### config.mk
export PLATFORM = asap7
export DESIGN_NAME = fetch_decode_ctrl_flat
export DESIGN_NICKNAME = d
export VERILOG_FILES = /design/src/rtl/cpu_pkg.sv /design/src/rtl/fetch_decode_ctrl_if.sv /design/src/rtl/fetch_decode_ctrl_instr_decoder.sv /design/src/rtl/fetch_decode_ctrl.sv /design/src/flat_wrapper.sv
export SDC_FILE = /design/constraint.sdc
export NUM_CORES = 1
export LEC_CHECK = 0
export BUFFER_PORTS_ARGS = -buffer_cell BUFx2_ASAP7_75t_R
export CAP_MARGIN = 20
export CORE_MARGIN = 0.5
export CORE_UTILIZATION = 48
export CORNER = WC
export DETAILED_ROUTE_END_ITERATION = 10
export PLACE_DENSITY = 0.75
export REMOVE_ABC_BUFFERS = 1
export SLEW_MARGIN = 20
export SYNTH_ARGS = -nofsm -noshare
export SYNTH_HDL_FRONTEND = slang
export SYNTH_SLANG_ARGS = --single-unit
### constraint.sdc
# times in ps, capacitances in fF
create_clock -name clk -period 445 [get_ports clk]
set_input_delay 89 -clock clk [delete_from_list [all_inputs] [get_ports clk]]
set_output_delay 89 -clock clk [all_outputs]
set_load 2 [all_outputs]
### src/rtl/cpu_pkg.sv
// ============================================================================
//  Module      : cpu_pkg
//  Description : Shared types and instruction-field constants for the
//                fetch/decode controller and its decoder.
//  Revision    : 1.0  initial release
// ============================================================================
`default_nettype none

package cpu_pkg;

    typedef enum logic [3:0] {
        OPC_NOP  = 4'd0,
        OPC_ADD  = 4'd1,
        OPC_SUB  = 4'd2,
        OPC_AND  = 4'd3,
        OPC_OR   = 4'd4,
        OPC_MOV  = 4'd5,
        OPC_JMP  = 4'd6,
        OPC_BNZ  = 4'd7,
        OPC_HALT = 4'd15
    } opcode_e;

    typedef enum logic [2:0] {
        ALU_ADD = 3'd0,
        ALU_SUB = 3'd1,
        ALU_AND = 3'd2,
        ALU_OR  = 3'd3,
        ALU_MOV = 3'd4
    } alu_op_e;

    typedef enum logic [2:0] {
        S_IDLE   = 3'd0,
        S_FETCH  = 3'd1,
        S_DECODE = 3'd2,
        S_EXEC   = 3'd3,
        S_HALT   = 3'd4
    } state_e;

    localparam int OPC_MSB = 15;
    localparam int OPC_LSB = 12;
    localparam int RD_MSB  = 11;
    localparam int RD_LSB  = 10;
    localparam int RS1_MSB = 9;
    localparam int RS1_LSB = 8;
    localparam int RS2_MSB = 7;
    localparam int RS2_LSB = 6;
    localparam int TGT_MSB = 5;
    localparam int TGT_LSB = 0;

endpackage

`default_nettype wire

### src/rtl/fetch_decode_ctrl_if.sv
// ============================================================================
//  Module      : fetch_decode_ctrl_if
//  Description : Instruction-memory, register-file and status signals of the
//                fetch/decode controller.
//  Revision    : 1.0  initial release
// ============================================================================
`default_nettype none

interface fetch_decode_ctrl_if #(
    parameter int IM_ADDR_W  = 6,
    parameter int INSTR_W    = 16,
    parameter int REGF_WIDTH = 16
);
    logic                  start;
    logic [IM_ADDR_W-1:0]  im_addr;
    logic                  im_en;
    logic [INSTR_W-1:0]    im_rdata;
    logic [REGF_WIDTH-1:0] reg_out_op1;
    logic [1:0]            rs1;
    logic [1:0]            rs2;
    logic [1:0]            rd;
    logic [2:0]            alu_op;
    logic                  reg_we;
    logic                  halted;
    logic [15:0]           retired;

    modport master (
        input  start, im_rdata, reg_out_op1,
        output im_addr, im_en, rs1, rs2, rd, alu_op, reg_we, halted, retired
    );

    modport slave (
        output start, im_rdata, reg_out_op1,
        input  im_addr, im_en, rs1, rs2, rd, alu_op, reg_we, halted, retired
    );
endinterface

`default_nettype wire

### src/rtl/fetch_decode_ctrl_instr_decoder.sv
// ============================================================================
//  Module      : instr_decoder
//  Description : Combinational IR decode into register selects, ALU op and
//                instruction-class flags.
//  Revision    : 1.0  initial release
// ============================================================================
`default_nettype none

module instr_decoder
    import cpu_pkg::*;
(
    input  logic [15:0] i_ir,
    output logic [1:0]  o_rs1,
    output logic [1:0]  o_rs2,
    output logic [1:0]  o_rd,
    output logic [5:0]  o_target,
    output alu_op_e     o_alu_op,
    output logic        o_is_wr,
    output logic        o_is_jmp,
    output logic        o_is_bnz,
    output logic        o_is_halt
);
    logic [3:0] w_opc;

    assign w_opc    = i_ir[OPC_MSB:OPC_LSB];
    assign o_rs1    = i_ir[RS1_MSB:RS1_LSB];
    assign o_rs2    = i_ir[RS2_MSB:RS2_LSB];
    assign o_rd     = i_ir[RD_MSB:RD_LSB];
    assign o_target = i_ir[TGT_MSB:TGT_LSB];

    // Reserved opcodes fall into the default arm and behave as NOP.
    always_comb begin
        o_alu_op  = ALU_ADD;
        o_is_wr   = 1'b0;
        o_is_jmp  = 1'b0;
        o_is_bnz  = 1'b0;
        o_is_halt = 1'b0;
        case (w_opc)
            OPC_ADD:  begin o_alu_op = ALU_ADD; o_is_wr = 1'b1; end
            OPC_SUB:  begin o_alu_op = ALU_SUB; o_is_wr = 1'b1; end
            OPC_AND:  begin o_alu_op = ALU_AND; o_is_wr = 1'b1; end
            OPC_OR:   begin o_alu_op = ALU_OR;  o_is_wr = 1'b1; end
            OPC_MOV:  begin o_alu_op = ALU_MOV; o_is_wr = 1'b1; end
            OPC_JMP:  o_is_jmp  = 1'b1;
            OPC_BNZ:  o_is_bnz  = 1'b1;
            OPC_HALT: o_is_halt = 1'b1;
            default:  ;
        endcase
    end

endmodule

`default_nettype wire

### src/rtl/fetch_decode_ctrl.sv
// ============================================================================
//  Module      : fetch_decode_ctrl
//  Description : Multi-cycle fetch/decode/execute controller owning the PC,
//                IR and retired-instruction counter.
//  Revision    : 1.0  initial release
// ============================================================================
`default_nettype none

module fetch_decode_ctrl
    import cpu_pkg::*;
#(
    parameter int IM_ADDR_W  = 6,
    parameter int INSTR_W    = 16,
    parameter int REGF_WIDTH = 16
) (
    input  logic                clk,
    input  logic                rst,
    fetch_decode_ctrl_if.master bus
);
    state_e               r_state;
    state_e               w_state_nxt;
    logic [IM_ADDR_W-1:0] r_pc;
    logic [IM_ADDR_W-1:0] w_pc_nxt;
    logic [IM_ADDR_W-1:0] w_pc_inc;
    logic [IM_ADDR_W-1:0] w_target;
    logic [INSTR_W-1:0]   r_ir;
    logic [15:0]          r_retired;

    logic                 w_ld_ir;
    logic                 w_exec;
    logic                 w_im_en;
    logic                 w_reg_we;
    logic                 w_halted;
    logic [2:0]           w_alu_op;
    logic                 w_op1_nz;

    logic [1:0]           w_rs1;
    logic [1:0]           w_rs2;
    logic [1:0]           w_rd;
    logic [5:0]           w_tgt_field;
    alu_op_e              w_dec_alu;
    logic                 w_is_wr;
    logic                 w_is_jmp;
    logic                 w_is_bnz;
    logic                 w_is_halt;

    instr_decoder u_dec (
        .i_ir      (r_ir[15:0]),
        .o_rs1     (w_rs1),
        .o_rs2     (w_rs2),
        .o_rd      (w_rd),
        .o_target  (w_tgt_field),
        .o_alu_op  (w_dec_alu),
        .o_is_wr   (w_is_wr),
        .o_is_jmp  (w_is_jmp),
        .o_is_bnz  (w_is_bnz),
        .o_is_halt (w_is_halt)
    );

    // Size cast zero-extends the 6-bit target for wider PCs, truncates for narrower.
    assign w_target = IM_ADDR_W'(w_tgt_field);
    assign w_pc_inc = r_pc + IM_ADDR_W'(1);
    assign w_op1_nz = |bus.reg_out_op1;

    always_ff @(posedge clk or negedge rst) begin
        if (!rst) begin
            r_state   <= S_IDLE;
            r_pc      <= '0;
            r_ir      <= '0;
            r_retired <= '0;
        end else begin
            r_state <= w_state_nxt;
            r_pc    <= w_pc_nxt;
            if (w_ld_ir) begin
                r_ir <= bus.im_rdata;
            end
            if (w_exec && (r_retired != 16'hFFFF)) begin
                r_retired <= r_retired + 16'd1;
            end
        end
    end

    always_comb begin
        w_state_nxt = r_state;
        w_pc_nxt    = r_pc;
        w_ld_ir     = 1'b0;
        w_exec      = 1'b0;
        w_im_en     = 1'b0;
        w_reg_we    = 1'b0;
        w_halted    = 1'b0;
        w_alu_op    = 3'd0;
        case (r_state)
            S_IDLE: begin
                if (bus.start) begin
                    w_state_nxt = S_FETCH;
                end
            end
            S_FETCH: begin
                w_im_en     = 1'b1;
                w_state_nxt = S_DECODE;
            end
            S_DECODE: begin
                w_ld_ir     = 1'b1;
                w_state_nxt = S_EXEC;
            end
            S_EXEC: begin
                w_exec   = 1'b1;
                w_alu_op = w_dec_alu;
                w_reg_we = w_is_wr;
                if (w_is_halt) begin
                    w_state_nxt = S_HALT;
                end else begin
                    w_state_nxt = S_FETCH;
                    if (w_is_jmp || (w_is_bnz && w_op1_nz)) begin
                        w_pc_nxt = w_target;
                    end else begin
                        w_pc_nxt = w_pc_inc;
                    end
                end
            end
            S_HALT: begin
                w_halted = 1'b1;
            end
            default: begin
                w_state_nxt = S_IDLE;
            end
        endcase
    end

    assign bus.im_addr = r_pc;
    assign bus.im_en   = w_im_en;
    assign bus.rs1     = w_rs1;
    assign bus.rs2     = w_rs2;
    assign bus.rd      = w_rd;
    assign bus.alu_op  = w_alu_op;
    assign bus.reg_we  = w_reg_we;
    assign bus.halted  = w_halted;
    assign bus.retired = r_retired;

endmodule

`default_nettype wire
### src/flat_wrapper.sv
// flat-port wrapper written by rule: the top's interface ports become plain ports
module fetch_decode_ctrl_flat import cpu_pkg::*;
#(
    parameter int IM_ADDR_W  = 6,
    parameter int INSTR_W    = 16,
    parameter int REGF_WIDTH = 16
)
  (clk, rst, bus_start, bus_im_rdata, bus_reg_out_op1, bus_im_addr, bus_im_en, bus_rs1, bus_rs2, bus_rd, bus_alu_op, bus_reg_we, bus_halted, bus_retired);
  fetch_decode_ctrl_if #(.IM_ADDR_W(IM_ADDR_W), .INSTR_W(INSTR_W), .REGF_WIDTH(REGF_WIDTH)) bus_i ();
  input  logic clk;
  input  logic rst;
  input wire logic [$bits(bus_i.start)-1:0] bus_start;
  input wire logic [$bits(bus_i.im_rdata)-1:0] bus_im_rdata;
  input wire logic [$bits(bus_i.reg_out_op1)-1:0] bus_reg_out_op1;
  output wire logic [$bits(bus_i.im_addr)-1:0] bus_im_addr;
  output wire logic [$bits(bus_i.im_en)-1:0] bus_im_en;
  output wire logic [$bits(bus_i.rs1)-1:0] bus_rs1;
  output wire logic [$bits(bus_i.rs2)-1:0] bus_rs2;
  output wire logic [$bits(bus_i.rd)-1:0] bus_rd;
  output wire logic [$bits(bus_i.alu_op)-1:0] bus_alu_op;
  output wire logic [$bits(bus_i.reg_we)-1:0] bus_reg_we;
  output wire logic [$bits(bus_i.halted)-1:0] bus_halted;
  output wire logic [$bits(bus_i.retired)-1:0] bus_retired;
  assign bus_i.start = bus_start;
  assign bus_i.im_rdata = bus_im_rdata;
  assign bus_i.reg_out_op1 = bus_reg_out_op1;
  assign bus_im_addr = bus_i.im_addr;
  assign bus_im_en = bus_i.im_en;
  assign bus_rs1 = bus_i.rs1;
  assign bus_rs2 = bus_i.rs2;
  assign bus_rd = bus_i.rd;
  assign bus_alu_op = bus_i.alu_op;
  assign bus_reg_we = bus_i.reg_we;
  assign bus_halted = bus_i.halted;
  assign bus_retired = bus_i.retired;
  fetch_decode_ctrl #(.IM_ADDR_W(IM_ADDR_W), .INSTR_W(INSTR_W), .REGF_WIDTH(REGF_WIDTH)) u_core (.clk(clk), .rst(rst), .bus(bus_i));
endmodule
==> impl_metrics.ini <==
[floorplanning]
die_w_microns = 9.17
die_h_microns = 9.17
die_area_sq_um = 84.0
rows = 30
initial_utilization = 0.488
core_sq_um = 65.6
pin_count = 69

[timing]
rsz0062_at_grt = yes
skew_ps = 7.69
finalWorstSetupSlack_ps = -12.6
tightest_slew_ps = 144
relSlewSlack = 0.549
hold_viol = 0
period_needed_ps = 458
post-route-period-util = 1.03
finalMaxSlewViolations = 0
fmax_mhz = 2190
fin_tns_setup_ps = -33.7
setup_viol = 5

[critical_path]
cp_max_fo = 5
required_ps = 356
startpoint_type = flop
cp_common_cell = BUFx6f
crit_slowest_cell = DFFASRHQNx1
max_stage_delay_ps = 108
cp-startpoint = u_core.r_state[0]
crit_type = flop to output pin
r2r-start = u_core.bus.retired[0]
cp-end-kind = output pin
crit_chain = INVx2, AND3x4, BUFx6f, OA211x2, BUFx6f
cp.arrival_ps = 369

[flow_run]
drv_cap = 0

[logic_synthesis]
yosysUniqueCellTypes = 26
yosysSeqAreaShare = 0.486
synth_area_leaders = DFFASRHQNx1, AO21x1, INVx1
synth_top_area_frac = 0.486
synth_area_sq_um = 32.0
synthCells = 230
post_synth.cell_area_avg_sq_um = 0.139
yosysWarnings = 1
ys.flop_type = DFFASRHQNx1
synth_area_leader_cell = DFFASRHQNx1
async_reset_ff_frac = 1.00
synth_common_cells = DFFASRHQNx1, INVx1, AO21x1
synth_seq_cells = 41

[route]
dr_wl_m4_microns = 52
wire_per_inst_microns = 1.40
ant_nets = 0
drtIter0Drc = 60
drcViolationCount = 0
vias = 2492
wl_m3_microns = 300
wl_microns = 600
drt-m2-wl_microns = 215
firstDrtPassIters = 2
routed_via_density = 5.80

[place]
dp.cells = 407
routabilityCongestion = 0.549
port_buffers = 68
pre_cts_ws_ps = -4.36
postPlaceCellArea_sq_um = 41.2
hpwlAfterDp_microns = 454

[final_layout]
postLayoutCellArea_sq_um = 43.4
fillers = 373
fin_cells = 430
nNetsFinal = 405
area_delta_synth_final_pct = 35.8
drive_above_1_share = 0.400
diodes = 0

[status]
outcome = finished, violations left
violations = setup timing

[clocking]
cts_max_path_buffers = 2
htreeDepth = 2
clock-sinks = 41
clk_latency_ps = 80
cts_tree = done
path_clk_slew_ps = 54
cts-root-buf = BUFx2
cts_made_buffers = 5

[pwr]
powerDensity_nw_per_um2 = 9310
ir_drop_uv = 2440
p_leak_nw = 450

[global_route]
grt_pass1_wl_microns = 1030
grt_pass1_vias = 2489
grt_max_degree = 33
groute.usage.overall = 0.0935
overflow = 0

[hold_path]
hp-class = primary input to asynchronous set/reset pin
## metrics by stage
stage	power, mW	utilization	hold WS, ps
2_1_floorplan	0.288	-	60.8
3_3_place_gp	0.341	0.628	90.6
3_5_place_dp	0.344	0.628	90.0
4_1_cts	0.401	0.654	17.2
5_1_grt	0.422	0.662	14.5
6_report	0.405	0.662	17.4
## path summary, 6_finish.rpt
path,end,slack (ps),cells past startpoint
worst min-delay path,u_core.bus.im_addr[3],17,1
worst min register to register,u_core.bus.retired[10],90,1
max in group asynchronous,u_core.bus.retired[14],293,2
worst max register to register,u_core.bus.retired[9],-6,6
min in group clk,u_core.r_ir[10],29,2
worst max-delay path,bus_alu_op[1],-13,5
## final cells by class
type	count	area, sq um	share of cell area
sequential	41	15.5	0.358
multi-input combinational	134	13.8	0.317
tie	41	1.79	0.0413
timing repair buffer	106	8.15	0.188
inverter	41	1.81	0.0416
tap	60	1.75	0.0403
clock buffer	7	0.612	0.0141
## cells in the final DEF (no fill, tap or decap)
cell type	instances
OR5x1	3
AND5x1	2
AO21x1	21
OA211x2	3
AND2x2	6
NOR2x1	19
OA21x2	3
OR2x2	6
XNOR2x1	2
BUFx2	99
DFFASRHQNx1	41
BUFx8	1
AOI21x1	3
XOR2x2	2
AND3x4	1
NOR3x1	1
OR3x1	17
BUFx3	9
OR4x1	8
AND4x1	6
BUFx6f	4
TIEHIx1	41
OR4x2	3
OR5x2	1
AND3x1	8
INVx1	40
OAI21x1	4
XNOR2x2	9
NAND2x1	5
INVx2	1
AOI211x1	1
## routing by layer
metal,vias up,track usage,part of all wire
M1,986,-,-
M6,0,0,0
M2,1321,0.203,0.36
M3,137,0.191,0.50
M4,48,0.0269,0.087
M7,-,0,0
M5,0,0.0375,0.052
## logic make-up (layout without fill, tap and decap cells)
group,after synthesis,in the layout,share of synthesized area
AOI/OAI and AO/OA,35,35,0.109
and+or+nand+nor,86,86,0.252
other,1,41,0.00137
buffers and inverters,54,154,0.0856
DFF,41,41,0.486
xor gates and xnor gates,13,13,0.0661
## registers in the layout, indices dropped and copies added, names as in the netlist
signal,cells
u_core.bus.im_addr,6
u_core.bus.retired,16
u_core.r_ir,16
u_core.r_state,3
## repair_timing
item / CTS / global route
gates resized for setup: 13 / 4
cloned: 0 / 0
endpoints found under the hold margin: 0 / 0
hold buffers: 0 / 0
pin swaps: 5 / 5
setup buffers: 10 / 6
setup endpoints to repair: 12 / 13
## critical path, delay by kind of cell, from the launching register on
| kind | cells | cell delay (ps) |
|---|---|---|
| flops | 1 | 108 |
| simple gates | 1 | 46 |
| compound gates | 1 | 55 |
| buf+inv | 3 | 78 |
## power by group
| part | leakage, nW | internal (mW) | switching (mW) |
|---|---|---|---|
| Combinational | 353 | 0.120 | 0.107 |
| Sequential | 88.3 | 0.115 | 0.0194 |
| Clock | 8.96 | 0.0166 | 0.0257 |
| Total | 450 | 0.252 | 0.152 |
(Power assumes the default switching activity.)
